**src/rtl/fixed_huff_token_enc_if.sv**
```systemverilog
// fixed_huff_token_enc_if: token-in / code-out stream bundle for the fixed-Huffman encoder.
// master = upstream/downstream environment side, slave = encoder side.
interface fixed_huff_token_enc_if #(
    parameter int unsigned LEN_W  = 9,
    parameter int unsigned CODE_W = 13,
    parameter int unsigned CNT_W  = 4
);
    logic              in_valid;
    logic              in_ready;
    logic [1:0]        in_kind;
    logic [7:0]        in_lit;
    logic [LEN_W-1:0]  in_len;
    logic              out_valid;
    logic              out_ready;
    logic [CODE_W-1:0] out_code;
    logic [CNT_W-1:0]  out_nbits;
    logic              out_err;

    modport master (
        output in_valid, in_kind, in_lit, in_len, out_ready,
        input  in_ready, out_valid, out_code, out_nbits, out_err
    );

    modport slave (
        input  in_valid, in_kind, in_lit, in_len, out_ready,
        output in_ready, out_valid, out_code, out_nbits, out_err
    );
endinterface

```
**src/rtl/fixed_huff_token_enc.sv**
```systemverilog
// fixed_huff_token_enc: two-stage fixed-Huffman (DEFLATE BTYPE=01) literal/length/EOB encoder.
// Stage 1 maps the token to a Huffman code plus extra bits; stage 2 bit-reverses and packs.
// Build macro SLEN_FULL_RANGE_EN: when defined, match lengths 3..258 are legal; otherwise
// only 3..66 are legal and longer lengths produce an error beat.
module fixed_huff_token_enc #(
    parameter int unsigned LEN_W  = 9,
    parameter int unsigned CODE_W = 13,
    parameter int unsigned CNT_W  = 4
) (
    input logic                   clk,
    input logic                   rst,
    fixed_huff_token_enc_if.slave tok
);
    localparam logic [1:0] KindLit = 2'd0;
    localparam logic [1:0] KindLen = 2'd1;
    localparam logic [1:0] KindEob = 2'd2;

    logic s1_load, s2_load;

    // Stage 1 state: Huffman code (unreversed), its length, extra bits and their count
    logic       s1_valid_q;
    logic [8:0] s1_hcode_q;
    logic [3:0] s1_hlen_q;
    logic [4:0] s1_extra_q;
    logic [2:0] s1_nextra_q;
    logic       s1_err_q;

    logic [8:0] hcode_d;
    logic [3:0] hlen_d;
    logic [4:0] extra_d;
    logic [2:0] nextra_d;
    logic       err_d;

    logic [LEN_W-1:0] len_base, len_off;
    logic [8:0]       sym_base, sym;
    logic [2:0]       ne;

    // Stage 2 state: packed output beat
    logic              s2_valid_q;
    logic [CODE_W-1:0] s2_code_q;
    logic [CNT_W-1:0]  s2_nbits_q;
    logic              s2_err_q;

    logic [8:0]        rev;
    logic [CODE_W-1:0] code_d;
    logic [CNT_W-1:0]  nbits_d;

    assign s2_load       = !s2_valid_q || tok.out_ready;
    assign s1_load       = !s1_valid_q || s2_load;
    assign tok.in_ready  = s1_load;
    assign tok.out_valid = s2_valid_q;
    assign tok.out_code  = s2_code_q;
    assign tok.out_nbits = s2_nbits_q;
    assign tok.out_err   = s2_err_q;

    // Symbol map: token -> Huffman code, code length, extra bits
    always_comb begin
        hcode_d  = '0;
        hlen_d   = '0;
        extra_d  = '0;
        nextra_d = '0;
        err_d    = 1'b0;
        len_base = LEN_W'(3);
        sym_base = 9'd257;
        ne       = 3'd0;
        len_off  = '0;
        sym      = '0;
        unique case (tok.in_kind)
            KindLit: begin
                if (tok.in_lit < 8'd144) begin
                    hcode_d = 9'h030 + {1'b0, tok.in_lit};
                    hlen_d  = 4'd8;
                end else begin
                    hcode_d = 9'h190 + {1'b0, tok.in_lit - 8'd144};
                    hlen_d  = 4'd9;
                end
            end
            KindEob: hlen_d = 4'd7;
            KindLen: begin
                // Range select; 3..10 falls through to the defaults above
                if (tok.in_len < LEN_W'(3) || tok.in_len > LEN_W'(258)) begin
                    err_d = 1'b1;
`ifdef SLEN_FULL_RANGE_EN
                end else if (tok.in_len == LEN_W'(258)) begin
                    len_base = LEN_W'(258); sym_base = 9'd285; ne = 3'd0;
                end else if (tok.in_len >= LEN_W'(131)) begin
                    len_base = LEN_W'(131); sym_base = 9'd281; ne = 3'd5;
                end else if (tok.in_len >= LEN_W'(67)) begin
                    len_base = LEN_W'(67);  sym_base = 9'd277; ne = 3'd4;
`else
                end else if (tok.in_len > LEN_W'(66)) begin
                    err_d = 1'b1;
`endif
                end else if (tok.in_len >= LEN_W'(35)) begin
                    len_base = LEN_W'(35);  sym_base = 9'd273; ne = 3'd3;
                end else if (tok.in_len >= LEN_W'(19)) begin
                    len_base = LEN_W'(19);  sym_base = 9'd269; ne = 3'd2;
                end else if (tok.in_len >= LEN_W'(11)) begin
                    len_base = LEN_W'(11);  sym_base = 9'd265; ne = 3'd1;
                end
                len_off  = tok.in_len - len_base;
                sym      = sym_base + 9'(len_off >> ne);
                extra_d  = 5'(len_off) & ((5'd1 << ne) - 5'd1);
                nextra_d = ne;
`ifdef SLEN_FULL_RANGE_EN
                if (sym >= 9'd280) begin
                    hcode_d = 9'h0C0 + (sym - 9'd280);
                    hlen_d  = 4'd8;
                end else begin
                    hcode_d = sym - 9'd256;
                    hlen_d  = 4'd7;
                end
`else
                hcode_d = sym - 9'd256;
                hlen_d  = 4'd7;
`endif
                if (err_d) begin
                    hcode_d  = '0;
                    hlen_d   = '0;
                    extra_d  = '0;
                    nextra_d = '0;
                end
            end
            default: err_d = 1'b1;
        endcase
    end

    // Stage 1 register: captures a mapped token whenever the stage can advance
    always_ff @(posedge clk or posedge rst) begin
        if (rst) begin
            s1_valid_q  <= 1'b0;
            s1_hcode_q  <= '0;
            s1_hlen_q   <= '0;
            s1_extra_q  <= '0;
            s1_nextra_q <= '0;
            s1_err_q    <= 1'b0;
        end else if (s1_load) begin
            s1_valid_q <= tok.in_valid;
            if (tok.in_valid) begin
                s1_hcode_q  <= hcode_d;
                s1_hlen_q   <= hlen_d;
                s1_extra_q  <= extra_d;
                s1_nextra_q <= nextra_d;
                s1_err_q    <= err_d;
            end
        end
    end

    // Pack: reverse the code over its own length, then append extra bits unreversed above it
    always_comb begin
        rev = '0;
        unique case (s1_hlen_q)
            4'd7: for (int i = 0; i < 7; i++) rev[i] = s1_hcode_q[6-i];
            4'd8: for (int i = 0; i < 8; i++) rev[i] = s1_hcode_q[7-i];
            4'd9: for (int i = 0; i < 9; i++) rev[i] = s1_hcode_q[8-i];
            default: rev = '0;
        endcase
        code_d  = CODE_W'(rev) | (CODE_W'(s1_extra_q) << s1_hlen_q);
        nbits_d = CNT_W'(s1_hlen_q) + CNT_W'(s1_nextra_q);
    end

    // Stage 2 register: output beat, held while downstream stalls
    always_ff @(posedge clk or posedge rst) begin
        if (rst) begin
            s2_valid_q <= 1'b0;
            s2_code_q  <= '0;
            s2_nbits_q <= '0;
            s2_err_q   <= 1'b0;
        end else if (s2_load) begin
            s2_valid_q <= s1_valid_q;
            if (s1_valid_q) begin
                s2_code_q  <= code_d;
                s2_nbits_q <= nbits_d;
                s2_err_q   <= s1_err_q;
            end
        end
    end
endmodule

```
**src/flat_wrapper.sv**
```systemverilog
// flat-port wrapper written by rule: the top's interface ports become plain ports
module fixed_huff_token_enc_flat 
#(
    parameter int unsigned LEN_W  = 9,
    parameter int unsigned CODE_W = 13,
    parameter int unsigned CNT_W  = 4
)
  (clk, rst, tok_in_valid, tok_in_kind, tok_in_lit, tok_in_len, tok_out_ready, tok_in_ready, tok_out_valid, tok_out_code, tok_out_nbits, tok_out_err);
  fixed_huff_token_enc_if #(.LEN_W(LEN_W), .CODE_W(CODE_W), .CNT_W(CNT_W)) tok_i ();
  input logic clk;
  input logic rst;
  input wire logic [$bits(tok_i.in_valid)-1:0] tok_in_valid;
  input wire logic [$bits(tok_i.in_kind)-1:0] tok_in_kind;
  input wire logic [$bits(tok_i.in_lit)-1:0] tok_in_lit;
  input wire logic [$bits(tok_i.in_len)-1:0] tok_in_len;
  input wire logic [$bits(tok_i.out_ready)-1:0] tok_out_ready;
  output wire logic [$bits(tok_i.in_ready)-1:0] tok_in_ready;
  output wire logic [$bits(tok_i.out_valid)-1:0] tok_out_valid;
  output wire logic [$bits(tok_i.out_code)-1:0] tok_out_code;
  output wire logic [$bits(tok_i.out_nbits)-1:0] tok_out_nbits;
  output wire logic [$bits(tok_i.out_err)-1:0] tok_out_err;
  assign tok_i.in_valid = tok_in_valid;
  assign tok_i.in_kind = tok_in_kind;
  assign tok_i.in_lit = tok_in_lit;
  assign tok_i.in_len = tok_in_len;
  assign tok_i.out_ready = tok_out_ready;
  assign tok_in_ready = tok_i.in_ready;
  assign tok_out_valid = tok_i.out_valid;
  assign tok_out_code = tok_i.out_code;
  assign tok_out_nbits = tok_i.out_nbits;
  assign tok_out_err = tok_i.out_err;
  fixed_huff_token_enc #(.LEN_W(LEN_W), .CODE_W(CODE_W), .CNT_W(CNT_W)) u_core (.clk(clk), .rst(rst), .tok(tok_i));
endmodule
```
**config.mk**
```make
export PLATFORM = ihp-sg13g2
export DESIGN_NAME = fixed_huff_token_enc_flat
export DESIGN_NICKNAME = d
export VERILOG_FILES = /design/src/rtl/fixed_huff_token_enc_if.sv /design/src/rtl/fixed_huff_token_enc.sv /design/src/flat_wrapper.sv
export SDC_FILE = /design/constraint.sdc
export NUM_CORES = 1
export LEC_CHECK = 0
export ABC_AREA = 1
export BUFFER_PORTS_ARGS = -buffer_cell sg13g2_buf_2
export CAP_MARGIN = 25
export CORE_MARGIN = 20
export CORE_UTILIZATION = 30
export CTS_CLUSTER_SIZE = 4
export DETAILED_ROUTE_END_ITERATION = 10
export PLACE_DENSITY = 0.6
export RECOVER_POWER = 50
export SLEW_MARGIN = 20
export SYNTH_ARGS = -nofsm -noshare
export SYNTH_HDL_FRONTEND = slang
export SYNTH_SLANG_ARGS = --single-unit
```
**constraint.sdc**
```tcl
create_clock -name clk -period 1.3 [get_ports clk]
set_input_delay 0 -clock clk [delete_from_list [all_inputs] [get_ports clk]]
set_output_delay 0 -clock clk [all_outputs]
set_load 0.05 [all_outputs]
```
# Word-level counts from Yosys, hierarchy flattened
# Index checks and enable logic that the tools add are counted.
dict set report totals {
  elab_cells 79
  out_inout_bits 20
  in_bits 23
  ff_bits 42
}
dict set report op_classes {
  mux 35
  shifts 3
  order_cmp 7
  n_reduce_logical 9
  add_sub_neg 8
  eq_ne 5
  n_bitwise 2
}
# cell n
set op_table {}
lappend op_table {{two-way mux 9 bit} 12}
lappend op_table {{two-way mux 3 bit} 8}
lappend op_table {{one-hot mux 7 bit (3 select lines)} 1}
lappend op_table {{one-hot mux 9 bit (2 select lines)} 1}
lappend op_table {{bitwise OR 9 x 13 -> 13 bit} 1}
lappend op_table {{<< shifter 5 x 4 -> 13 bit} 1}
lappend op_table {{one-hot mux 4 bit (3 select lines)} 1}
lappend op_table {{two-way mux 5 bit} 2}
lappend op_table {{adder 6 x 8 -> 9 bit (first input constant)} 1}
lappend op_table {{adder 9 x 8 -> 9 bit (first input constant)} 1}
lappend op_table {{adder 9 bit} 1}
lappend op_table {{>= comparator 9 x 4 -> 1 bit (second input constant)} 1}
lappend op_table {{>= comparator 9 x 5 -> 1 bit (second input constant)} 1}
lappend op_table {{>= comparator 9 x 6 -> 1 bit (second input constant)} 1}
lappend op_table {{> comparator 9 x 7 -> 1 bit (second input constant)} 1}
lappend op_table {{> comparator 9 bit (second input constant)} 1}
lappend op_table {{less-than comparator 9 x 2 -> 1 bit (second input constant)} 1}
lappend op_table {{>> shifter 9 x 3 -> 9 bit} 1}
lappend op_table {{subtractor 9 bit} 1}
lappend op_table {{subtractor 9 bit (second input constant)} 1}
lappend op_table {{== test 4 bit (second input constant)} 2}
lappend op_table {{less-than comparator 8 bit (second input constant)} 1}
lappend op_table {{two-way mux 4 bit} 2}
lappend op_table {{subtractor 8 bit (second input constant)} 1}
lappend op_table {{14 further kinds} 24}

# Longest topological paths before layout
# Gate-level depths: netlist (run 1).
dict set report logic_depth {
  word_depth 13
  mapped_depth 16
  ltp_nobuf 16
}

# Worst setup path after synthesis (run 1)
# OpenSTA, ideal clock, no wires.
dict set report synth_timing {
  path_kind {reg2reg}
  start {register u_core.s2_valid_q, in the netlist u_core.tok.out_valid}
  end {register u_core.s1_hcode_q[6]}
  path_buffers 0
  t_required_ns 1.172
  period_less_slack_ns 1.159
  stages_incl_launch_ff 10
  t_arrival_ns 1.031
  slack_ns 0.141
  setup_time_ns 0.128
  path_cell_list {dfrbpq_1 nand2b_1 nor2_1 nor2_1 inv_1 nor2_1 inv_1 nor2_1 nand2_1 o21ai_1}
}
dict set report synth_between {
  elab_chain_cells 4
}
# item line
set synth_lines {}
lappend synth_lines {{start: declaration} fixed_huff_token_enc.sv:39} ;# logic s2_valid_q;
lappend synth_lines {{start signal: assignment} fixed_huff_token_enc.sv:170} ;# s2_valid_q <= s1_valid_q;
lappend synth_lines {{zero test 1 bit} fixed_huff_token_enc.sv:48} ;# assign s2_load = !s2_valid_q || tok.out_ready;
lappend synth_lines {{logical OR 1 bit} fixed_huff_token_enc.sv:48}
lappend synth_lines {{logical OR 1 bit} fixed_huff_token_enc.sv:49} ;# assign s1_load = !s1_valid_q || s2_load;
lappend synth_lines {{AND reduction 2 bit (no line)} n/a}
lappend synth_lines {{end signal: assignment} fixed_huff_token_enc.sv:140} ;# s1_hcode_q <= hcode_d;
lappend synth_lines {{end: declaration} fixed_huff_token_enc.sv:22} ;# logic [8:0] s1_hcode_q;
# Every way passes these cells.
# A chain may end at the register's enable or synchronous reset.

# Final worst setup path (run 1)
dict set report layout_timing {
  start {input port tok_out_ready}
  end {register u_core.s1_extra_q[0]}
}
dict set report layout_between {
  elab_chain_cells 3
}
# item line
set layout_lines {}
lappend layout_lines {{start: declaration} flat_wrapper.sv:16} ;# input wire logic [$bits(tok_i.out_ready)-1:0] tok_out_ready;
lappend layout_lines {{logical OR 1 bit} fixed_huff_token_enc.sv:48}
lappend layout_lines {{logical OR 1 bit} fixed_huff_token_enc.sv:49}
lappend layout_lines {{AND reduction 2 bit (no line)} n/a}
lappend layout_lines {{end signal: assignment} fixed_huff_token_enc.sv:142} ;# s1_extra_q <= extra_d;
lappend layout_lines {{end: declaration} fixed_huff_token_enc.sv:24} ;# logic [4:0] s1_extra_q;
# Every way passes these cells.

==> results of run 1 <==
==> power by group through the flow <==
| stage | combinational, mW | clock, mW | sequential (mW) |
|---|---|---|---|
| 2_1_floorplan | 0.246 | 0 | 1.89 |
| 3_3_place_gp | 0.546 | 0 | 1.77 |
| 4_1_cts | 0.564 | 0.522 | 1.75 |
| 6_report | 0.547 | 0.502 | 1.75 |
| 5_1_grt | 0.599 | 0.557 | 1.76 |
| 3_5_place_dp | 0.549 | 0 | 1.77 |
==> critical path: cells and delay by family <==
kind | cells | cell delay [ns]
AOI/OAI and AO/OA | 2 | 0.18
buffers and inverters | 3 | 0.54
and+or+nand+nor | 5 | 0.54
==> layout by cell type, fill, tap and decap left out, drive strengths merged, types with 4 or more instances in the layout <==
master	n
buf	73
nand2	63
inv	42
dfrbpq	37
nor2	26
a22oi	21
o21ai	20
nand3	17
a21oi	16
dlygate4sd3	7
nor2b	7
nor3	4
a21o	4
a221oi	4
==> what timing repair did <==
item	4_1_cts	5_1_grt
setup endpoints to repair	0	0
hold endpoints to repair	7	0
setup buffers	0	0
hold buffers	7	0
gates resized for setup	0	0
==> registers in the layout, indices dropped and copies added (netlist names) <==
register              count
u_core.tok.out_code      12
u_core.s1_hcode_q         9
u_core.tok.out_nbits      4
u_core.s1_extra_q         3
u_core.s1_hlen_q          3
u_core.s1_nextra_q        2
u_core.s1_err_q           1
u_core.s1_valid_q         1
u_core.tok.out_err        1
u_core.tok.out_valid      1
==> path summary, 6_finish.rpt <==
kind | to | slack [ns]
min in group asynchronous | u_core.tok.out_code[10]$_DFFE_PP0P_ | 0.14
max in group asynchronous | u_core.s1_hcode_q[6]$_DFFE_PP0P_ | 0.74
hold reg to reg | u_core.tok.out_code[7]$_DFFE_PP0P_ | 0.29
setup / recovery | u_core.s1_extra_q[0]$_DFFE_PP0P_ | 0.13
setup reg to reg | u_core.s1_extra_q[0]$_DFFE_PP0P_ | 0.16
hold / removal | u_core.s1_hcode_q[8]$_DFFE_PP0P_ | 0.02
==> routing by layer <==
layer	vias to the layer above	track usage	part of all wire	wire, um
Metal5	-	0	0	0
Metal3	22	0.07585	0.47	3472
Metal4	0	0	0.010	77
Metal2	826	0.1016	0.52	3860
Metal1	1112	-	-	-
==> kinds of logic after synthesis <==
family / count (synthesis) / share of synthesized area
DFF: 37 / 0.4654
and+or+nand+nor: 125 / 0.2679
muxes: 3 / 0.01398
xor gates and xnor gates: 4 / 0.01491
AOI/OAI and AO/OA: 65 / 0.1703
buffers and inverters: 45 / 0.06569
other: 1 / 0.001863
==> area by class of cell <==
cell class	instances	area (um2)	share of cell area
Clock buffer	9	130.6	0.02816
Tie cell	1	7.258	0.001564
Clock inverter	3	16.33	0.003520
Multi-Input combinational cell	197	1820	0.3923
Sequential cell	37	1813	0.3907
Inverter	39	212.3	0.04576
Timing Repair Buffer	71	640.5	0.1381
==> summary.md, run 1 <==
| Metric | Value |
|---|---|
| # diodes | 0 |
| Gate power share | 0.195 |
| Status | completed |
| Layout cell share with drive strength beyond 1 | 0.1709 |
| Post-synthesis sequential area ratio | 0.4654 |
| Switching pwr | 661.3 uW |
| Vias | 1960 |
| IO Count | 43 |
| Crit path kind | primary input to register |
| Clock root cell | buf_4 |
| Core Box Area | 0.01247 mm2 |
| CP Launch Point | tok_out_ready |
| Post-Syn Nets | 303 |
| DRC Markers | 0 |
| Initial antenna violation count | 0 |
| Pwr Total | 2.802 mW |
| Antenna-violating nets left | 0 |
| Worst Clk Skew | 0.005234 ns |
| Starting Density | 0.3124 |
| HP Class | primary input to register |
| Post-synth top cells | 52 x nand2_1, 39 x inv_1, 37 x dfrbpq_1 |
| Vias in the first global route | 2049 |
| First-pass GRT wire length | 11.89 mm |
| CTS tree | built |
| Pins Over Slew Limit | 0 |
| Max-fanout violation count | 0 |
| Total GRT Usage | 0.04366 |
| Filler cell count | 829 |
| Worst slack at placement | -0.01337 ns |
| Tap Cells | 0 |
| Hold WS | 0.01507 ns |
| Rows | 29 |
| Worst hold path depth | 3 |
| Area post-placement | 0.004400 mm2 |
| Cell depth of the worst flop-to-flop path | 8 |
| Worst skew pair latency | 0.22 ns |
| Wirelength per Cell | 20.76 um |
| Mapped cell area | 0.003896 mm2 |
| Clock share of power | 0.179 |
| Final Net Count | 379 |
| Final setup viols | 0 |
| Top post-synthesis cells by area | dfrbpq_1 47%, nand2_1 9.7%, a22oi_1 5.8% |
| Fin area | 0.004639 mm2 |
| Mean post-synth cell area | 13.91 um2 |
| Die Wd | 154.0 um |
| Most common cell on crit path | nor2_1 |
| Synth top area share | 0.4654 |
| Inserted Clock Buffers | 9 |
| Max Freq | 853.5 MHz |
| Post-synth top flop | dfrbpq_1 |
| CP peak stage delay | 0.34 ns |
| H-tree levels | 3 |
| Crit start category | primary input |
| Leak | 506.1 nW |
| DR iter-0 viols | 56 |
| Total congestion overflow | 0 |
| First-pass iteration count of the detailed router | 4 |
| Detail Placement HPWL | 6.220 mm |
| Post-route insts no fill | 357 |
| Crit path max-delay cell type | dlygate4sd3_1 |
| WP data arrival | 1.27 ns |
| Final core occ | 0.3720 |
| Total negative slack | 0 ns |
| Max-slew headroom | 0.8881 |
| Clk pin slew, worst setup/hold paths | 0.04 ns |
| Placed insts | 338 |
| Power Density | 603.9 mW/mm2 |
| Share of power burned in registers | 0.625 |
| Final WS setup | 0.1284 ns |
| Cells after synthesis | 280 |
| Distinct cells, synth | 25 |
| Internal Dissipation | 2.140 mW |
| Switching share of total power | 0.2360 |
| Worst-Margin Slew | 0.2805 ns |
| Final WL | 7.410 mm |
| Required time of the critical path | 1.39 ns |
| Vias per cell | 5.490 |
| Max-cap violations | 0 |
| Yosys top cell by area | dfrbpq_1 |
| Hold path start | tok_in_lit[7] |
| Die height | 154.0 um |
| Gpl congestion | 0.4996 |
| Min Tclk post-route | 1.172 ns |
| RSZ-0062 raised after global routing | no |
| Count leader, synth | nand2_1 |
| Reg-to-reg startpoint | u_core.tok.out_valid$_DFFE_PP0P_ |
| Die ar. | 0.02370 mm2 |
| Sinks on Clock Net | 37 |
| VDD IR-drop max | 4.910 mV |
| Synthesized flop and latch total | 37 |
| Tcrit/Tclk final | 0.9012 |
| Worst-case clock buffer depth | 2 |
| Syn-to-layout area delta | 19.10% |
| Ys Warns | 1 |
| PortBufs | 41 |
| Pin count of the biggest net entering global routing | 9 |
| Critical Path Sink Type | register |
| Final Hold Viols | 0 |
| CP cell instances | dlygate4sd3_1, buf_2, nand2b_1, nor2_1, nor2_1, inv_1, nor3_1, nand2_1, a21o_1, o21ai_1 |
| Crit Path Max Fanout | 7 |
(Power assumes the default switching activity.)
==> run 2, diff against run 1 <==
--- a/config.mk
+++ b/config.mk
@@ -12,7 +12,7 @@
 export CORE_UTILIZATION = 30
 export CTS_CLUSTER_SIZE = 4
 export DETAILED_ROUTE_END_ITERATION = 10
-export PLACE_DENSITY = 0.6
+export PLACE_DENSITY = 0.62
 export RECOVER_POWER = 50
 export SLEW_MARGIN = 20
 export SYNTH_ARGS = -nofsm -noshare
==> constraint.sdc (replaced) <==
create_clock -name clk -period 1 [get_ports clk]
set_input_delay 0 -clock clk [delete_from_list [all_inputs] [get_ports clk]]
set_output_delay 0 -clock clk [all_outputs]
set_load 0.05 [all_outputs]
==> summary.md, run 2 (synthesis results as in run 1) <==
| Metric | Value |
|---|---|
| Final Hold Viols | 0 (unchanged) |
| Worst Clk Skew | 0.006959 ns (+0.001725 ns) |
| Tap Cells | 0 (unchanged) |
| Max-cap violations | 0 (unchanged) |
| Filler cell count | 808 (-2.5%) |
| Tcrit/Tclk final | 1.073 |
| Antenna-violating nets left | 0 (unchanged) |
| Area post-placement | 0.004785 mm2 (+8.7%) |
| Worst-Margin Slew | 0.2307 ns (-0.04982 ns) |
| Layout cell share with drive strength beyond 1 | 0.2464 (+0.07554) |
| DRC Markers | 0 (unchanged) |
| Max Freq | 931.9 MHz |
| Clk pin slew, worst setup/hold paths | 0.04 ns (about the same) |
| Pin count of the biggest net entering global routing | 9 (unchanged) |
| CP peak stage delay | 0.15 ns (-0.19 ns) |
| Final core occ | 0.4244 (+0.05238) |
| Die ar. | 0.02370 mm2 (unchanged) |
| Worst-case clock buffer depth | 2 (unchanged) |
| Crit path max-delay cell type | nand3_1 |
| Min Tclk post-route | 1.073 ns |
| RSZ-0062 raised after global routing | yes |
| Status | finished, violations left |
| Crit path kind | primary input to register |
| CP cell instances | buf_16, nor2_2, nand3_1, nand2_1, nor2b_1, nor2b_2, nand2_2, nand2_2, nand2_1, nand3_1, nand2_2, nor2_2, nand3_1, nand2_1, nand3_1, nand2_1 |
| Crit start category | primary input |
| Pins Over Slew Limit | 0 (unchanged) |
| Clock root cell | buf_4 |
| Inserted Clock Buffers | 9 (unchanged) |
| # diodes | 0 (unchanged) |
| Initial antenna violation count | 0 (unchanged) |
| Crit Path Max Fanout | 5 (-2) |
| Total GRT Usage | 0.04870 (+0.005038) |
| Rows | 29 (unchanged) |
| First-pass GRT wire length | 13.15 mm (+11%) |
| Wirelength per Cell | 19.99 um (-3.7%) |
| Fin area | 0.005293 mm2 (+14%) |
| Leak | 470.9 nW (-6.9%) |
| Max-slew headroom | 0.9080 (+0.01987) |
| Worst slack at placement | -0.2892 ns (-0.2759 ns) |
| PortBufs | 41 (unchanged) |
| WP data arrival | 1.18 ns (-0.09 ns) |
| DR iter-0 viols | 85 (+52%) |
| Gpl congestion | 0.4995 (about the same) |
| Die Wd | 154.0 um (unchanged) |
| Commonest non-fill, non-tap cell in the layout | buf_1 |
| Multi-input logic area | 0.001903 mm2 (+4.6%) |
| Final WL | 8.357 mm (+13%) |
| FF+latch area | 0.001814 mm2 (about the same) |
| Starting Density | 0.3124 (unchanged) |
| Die height | 154.0 um (unchanged) |
| Final setup viols | 3 (+3) |
| Most frequent cells in the layout | 74 x buf_1, 45 x nand2_1, 45 x buf_2, 37 x inv_1, 36 x dfrbpq_1 |
| Vias in the first global route | 2287 (+12%) |
| IO Count | 43 (unchanged) |
| Power Density | 725.3 mW/mm2 (+20%) |
| CTS tree | built |
| Final WS setup | -0.07309 ns (-0.2015 ns) |
| Core Box Area | 0.01247 mm2 (unchanged) |
| Syn-to-layout area delta | 35.86% |
| H-tree levels | 3 (unchanged) |
| Final Net Count | 436 (+15%) |
| Failing checks | negative setup slack |
| Total congestion overflow | 0 (unchanged) |
| Detail Placement HPWL | 6.548 mm (+5.3%) |
| Max-fanout violation count | 0 (unchanged) |
| Required time of the critical path | 1.11 ns (-0.28 ns) |
| VDD IR-drop max | 8.551 mV (+74%) |
| Critical Path Sink Type | register |
| First-pass iteration count of the detailed router | 4 (unchanged) |
| Worst skew pair latency | 0.23 ns (about the same) |
| Max reg flops | 12 (unchanged) |
| Vias | 2251 (+15%) |
| HP Class | primary input to register |
| Vias per cell | 5.385 (-1.9%) |
| Sinks on Clock Net | 37 (unchanged) |
==> run 2: per-stage QoR <==
step / TNS [ns] / power, mW / hold WS (ns) / cells
after floorplan: -0.3148 / 2.782 / 0.1088 / 280
after global placement: -1.500 / 3.063 / 0.1756 / 382
after detailed placement: -1.949 / 3.075 / 0.1798 / 382
after CTS: -0.03447 / 3.850 / 0.01379 / 410
after global routing: -0.7411 / 4.014 / 0.01841 / 418
final: -0.1464 / 3.839 / 0.02793 / 418
==> run 2: power by group <==
| group | internal (mW) | switching, mW |
|---|---|---|
| Clock | 0.383 | 0.351 |
| Sequential | 2.21 | 0.0697 |
| Combinational | 0.315 | 0.514 |
| Total | 2.90 | 0.935 |
==> run 2: cell type report <==
type | count | area share
multi-input cells | 197 | 0.3596
clock inverters | 3 | 0.003085
flip-flops and latches | 37 | 0.3428
clock buffers | 13 | 0.03017
inverters | 39 | 0.04251
repair buffers | 128 | 0.2204
tie cells | 1 | 0.001371
==> run 2: timing repair <==
item / CTS / global route
gates resized for setup: 9 / 20
pin swaps: 1 / 5
hold buffers: 7 / 0
setup buffers: 5 / 8
setup endpoints to repair: 13 / 20
endpoints found under the hold margin: 7 / 0
==> run 2: path summary, 6_finish.rpt <==
check,slack (ns),cells past startpoint,start,endpoint
max reg2reg,0.04,10,u_core.tok.out_valid$_DFFE_PP0P_,u_core.s1_hcode_q[6]$_DFFE_PP0P_
max in group asynchronous,0.40,4,rst,u_core.s1_nextra_q[0]$_DFFE_PP0P_
max,-0.07,16,tok_in_len[2],u_core.s1_hcode_q[4]$_DFFE_PP0P_
min reg2reg,0.29,2,u_core.tok.out_code[7]$_DFFE_PP0P_,u_core.tok.out_code[7]$_DFFE_PP0P_
min in group asynchronous,0.10,2,rst,u_core.tok.out_code[1]$_DFFE_PP0P_
min,0.03,3,tok_in_lit[5],u_core.s1_hcode_q[5]$_DFFE_PP0P_
==> run 2: routing by layer <==
layer | wire length (um) | up-vias | part of all wire | global-route usage
Metal1 | - | 1227 | - | -
Metal3 | 3651 | 52 | 0.44 | 0.07806
Metal2 | 4433 | 970 | 0.53 | 0.1208
Metal4 | 270 | 2 | 0.032 | 0.001162
Metal5 | 1 | - | 0.00012 | 0
==> run 2: worst max-delay path: cells and delay by family <==
family / cells / cell delay, ns
buf+inv: 1 / 0.06
simple gates: 15 / 1.14
==> run 3, diff against run 2 <==
--- a/config.mk
+++ b/config.mk
@@ -8,11 +8,12 @@
 export ABC_AREA = 1
 export BUFFER_PORTS_ARGS = -buffer_cell sg13g2_buf_2
 export CAP_MARGIN = 25
-export CORE_MARGIN = 20
+export CORE_ASPECT_RATIO = 0.8
+export CORE_MARGIN = 17
 export CORE_UTILIZATION = 30
 export CTS_CLUSTER_SIZE = 4
 export DETAILED_ROUTE_END_ITERATION = 10
-export PLACE_DENSITY = 0.62
+export PLACE_DENSITY = 0.6
 export RECOVER_POWER = 50
 export SLEW_MARGIN = 20
 export SYNTH_ARGS = -nofsm -noshare
==> constraint.sdc (replaced) <==
create_clock -name clk -period 1.12 [get_ports clk]
set_input_delay 0 -clock clk [delete_from_list [all_inputs] [get_ports clk]]
set_output_delay 0 -clock clk [all_outputs]
set_load 0.05 [all_outputs]
==> summary.md, run 3 (synthesis results as in run 1) <==
| Metric | Value |
|---|---|
| Status | completed |
| IO Count | 43 (unchanged) |
| CTS tree | built |
| Commonest non-fill, non-tap cell in the layout | buf_1 |
| Bufs and invs on worst path | 3 (+2) |
| CP top delay family | simple AND/OR/NAND/NOR gates |
| # diodes | 0 (unchanged) |
| Worst-Margin Slew | 0.2274 ns (-0.003301 ns) |
| Final core occ | 0.4122 (-0.01226) |
| Final Net Count | 425 (-2.5%) |
| Max-fanout violation count | 0 (unchanged) |
| Required time of the critical path | 1.24 ns (+0.13 ns) |
| Layout cell share with drive strength beyond 1 | 0.2039 (-0.04248) |
| Most common cell on crit path | nand2_2 |
| PortBufs | 41 (unchanged) |
| H-tree levels | 3 (unchanged) |
| Reg-to-reg startpoint | u_core.s1_hlen_q[3]$_DFFE_PP0P_ |
| FF+latch area | 0.001814 mm2 (unchanged) |
| Filler cell count | 805 (-0.37%) |
| Total negative slack | 0 ns (+0.1464 ns) |
| Final Hold Viols | 0 (unchanged) |
| Max-slew headroom | 0.9093 (+0.001317) |
| CP cell instances | buf_16, nor2_2, nand3_1, buf_4, nor2_2, nand2_2, nand2_2, nor2b_2, nand2_2, nand3_1, nand2_2, nor2_2, buf_2, nand4_1, nand3_1, nand2_1 |
| Pins Over Slew Limit | 0 (unchanged) |
| Multi-input logic area | 0.001862 mm2 (-2.2%) |
| Max layer used | Metal4 |
| First-pass iteration count of the detailed router | 4 (unchanged) |
| Total GRT Usage | 0.05092 (+0.002217) |
| Gpl congestion | 0.5284 (+5.8%) |
| RSZ-0062 raised after global routing | yes |
| Min Tclk post-route | 1.092 ns |
| DRT Metal2 WL | 3.882 mm (-12%) |
| Final WS setup | 0.02780 ns (+0.1009 ns) |
| WP data arrival | 1.21 ns (+0.03 ns) |
| Tcrit/Tclk final | 0.9752 |
| CP peak stage delay | 0.13 ns (-0.02 ns) |
| Antenna-violating nets left | 0 (unchanged) |
| Rows | 26 (-10%) |
| Vias in the first global route | 2253 (-1.5%) |
| Worst slack at placement | -0.2137 ns (+0.07549 ns) |
| Die ar. | 0.02194 mm2 (-7.4%) |
| Most frequent cells in the layout | 71 x buf_1, 48 x nand2_1, 40 x inv_1, 38 x buf_2, 36 x dfrbpq_1 |
| Crit path kind | primary input to register |
| Metal3 wire length | 3.829 mm (+4.9%) |
| Detail Placement HPWL | 6.373 mm (-2.7%) |
| DR iter-0 viols | 118 (+39%) |
| Worst skew pair latency | 0.23 ns (about the same) |
| Die Wd | 161.4 um (+4.8%) |
| Crit Path Max Fanout | 7 (+2) |
| Pin count of the biggest net entering global routing | 9 (unchanged) |
| Leak | 477.8 nW (+1.5%) |
| Power Density | 661.8 mW/mm2 (-8.8%) |
| Starting Density | 0.3128 (+0.0004096) |
| Critical Path Sink Type | register |
| DRC Markers | 0 (unchanged) |
| Total congestion overflow | 0 (unchanged) |
| Pwr Total | 3.397 mW (-12%) |
| Wirelength per Cell | 19.53 um (-2.3%) |
| VDD IR-drop max | 10.85 mV (+27%) |
| Max-cap violations | 0 (unchanged) |
| Sinks on Clock Net | 37 (unchanged) |
| Max Freq | 915.6 MHz |
| Core Box Area | 0.01245 mm2 (-0.13%) |
| Max reg flops | 12 (unchanged) |
| HP Class | primary input to register |
| Tap Cells | 0 (unchanged) |
| Hold path start | tok_in_lit[5] |
| Syn-to-layout area delta | 31.77% |
| Crit path max-delay cell type | nor2b_2 |
| Clock root cell | buf_4 |
| Vias per cell | 5.359 (-0.49%) |
| First-pass GRT wire length | 12.66 mm (-3.7%) |
| Final setup viols | 0 (-3) |
| Worst-case clock buffer depth | 2 (unchanged) |
| Final WL | 7.948 mm (-4.9%) |
| Crit start category | primary input |
| Die height | 135.9 um (-12%) |
| CP Launch Point | tok_in_len[2] |
| Vias | 2181 (-3.1%) |
| Worst Clk Skew | 0.003291 ns (-0.003668 ns) |
| Inserted Clock Buffers | 9 (unchanged) |
| Metal4 wire len | 236 um (-13%) |
| Initial antenna violation count | 0 (unchanged) |
| Clk pin slew, worst setup/hold paths | 0.04 ns (about the same) |
==> run 3: cell types whose count changed in the layout (fill, tap and decap cells not counted), sizes merged <==
| cell | before | now |
|---|---|---|
| buf | 134 | 123 |
==> run 3: metal layers <==
metal   up-vias  GRT usage
Metal1     1211          -
Metal2      932     0.1173
Metal3       38    0.08870
Metal4        0   0.001285
Metal5        -          0
==> run 3: worst reg2reg max path, stage delays in order (launching register included) <==
cell and delay [ns]:
dfrbpq_1 0.21, inv_1 0.08, nor2_1 0.08, inv_1 0.09
nor2_2 0.08, buf_1 0.12, nand2_1 0.06, and2_1 0.08
a22oi_1 0.07
==> run 3: power by group <==
group	switching [mW]	internal (mW)	total, mW
Sequential	0.0589	1.97	2.03
Combinational	0.450	0.262	0.712
Clock	0.315	0.342	0.658
Total	0.824	2.57	3.40
==> run 3: stage by stage <==
step | hold slack [ns] | cell area (um2) | instances
CTS | 0.007274 | 4975 | 399
global placement | 0.1827 | 4685 | 376
detailed placement | 0.1854 | 4685 | 376
floorplan | 0.1088 | 3897 | 280
global route | 0.007495 | 5133 | 407
finish | 0.02001 | 5133 | 407
==> run 3: area by class of cell <==
cell class / instances / area share
clock inverter: 3 / 0.003181
tie: 1 / 0.001414
timing repair buffer: 117 / 0.2061
inverter: 39 / 0.04206
multi-input combinational: 197 / 0.3627
sequential: 37 / 0.3535
clock buffer: 13 / 0.03111
==> run 3: final timing paths <==
check	end	slack, ns	cells after the start
max in group asynchronous	u_core.tok.out_valid$_DFFE_PP0P_	0.72	3
hold / removal	u_core.s1_hcode_q[5]$_DFFE_PP0P_	0.02	3
setup / recovery	u_core.s1_hcode_q[4]$_DFFE_PP0P_	0.03	16
setup reg to reg	u_core.tok.out_code[2]$_DFFE_PP0P_	0.10	8
min in group asynchronous	u_core.tok.out_nbits[0]$_DFFE_PP0P_	0.11	2
hold reg to reg	u_core.tok.out_code[8]$_DFFE_PP0P_	0.29	2
==> run 3: repair_timing <==
action / in CTS / in global routing
endpoints found under the setup margin: 0 / 18
hold buffers: 7 / 0
hold endpoints to repair: 7 / 0
resized for setup: 0 / 18
setup buffers: 0 / 8
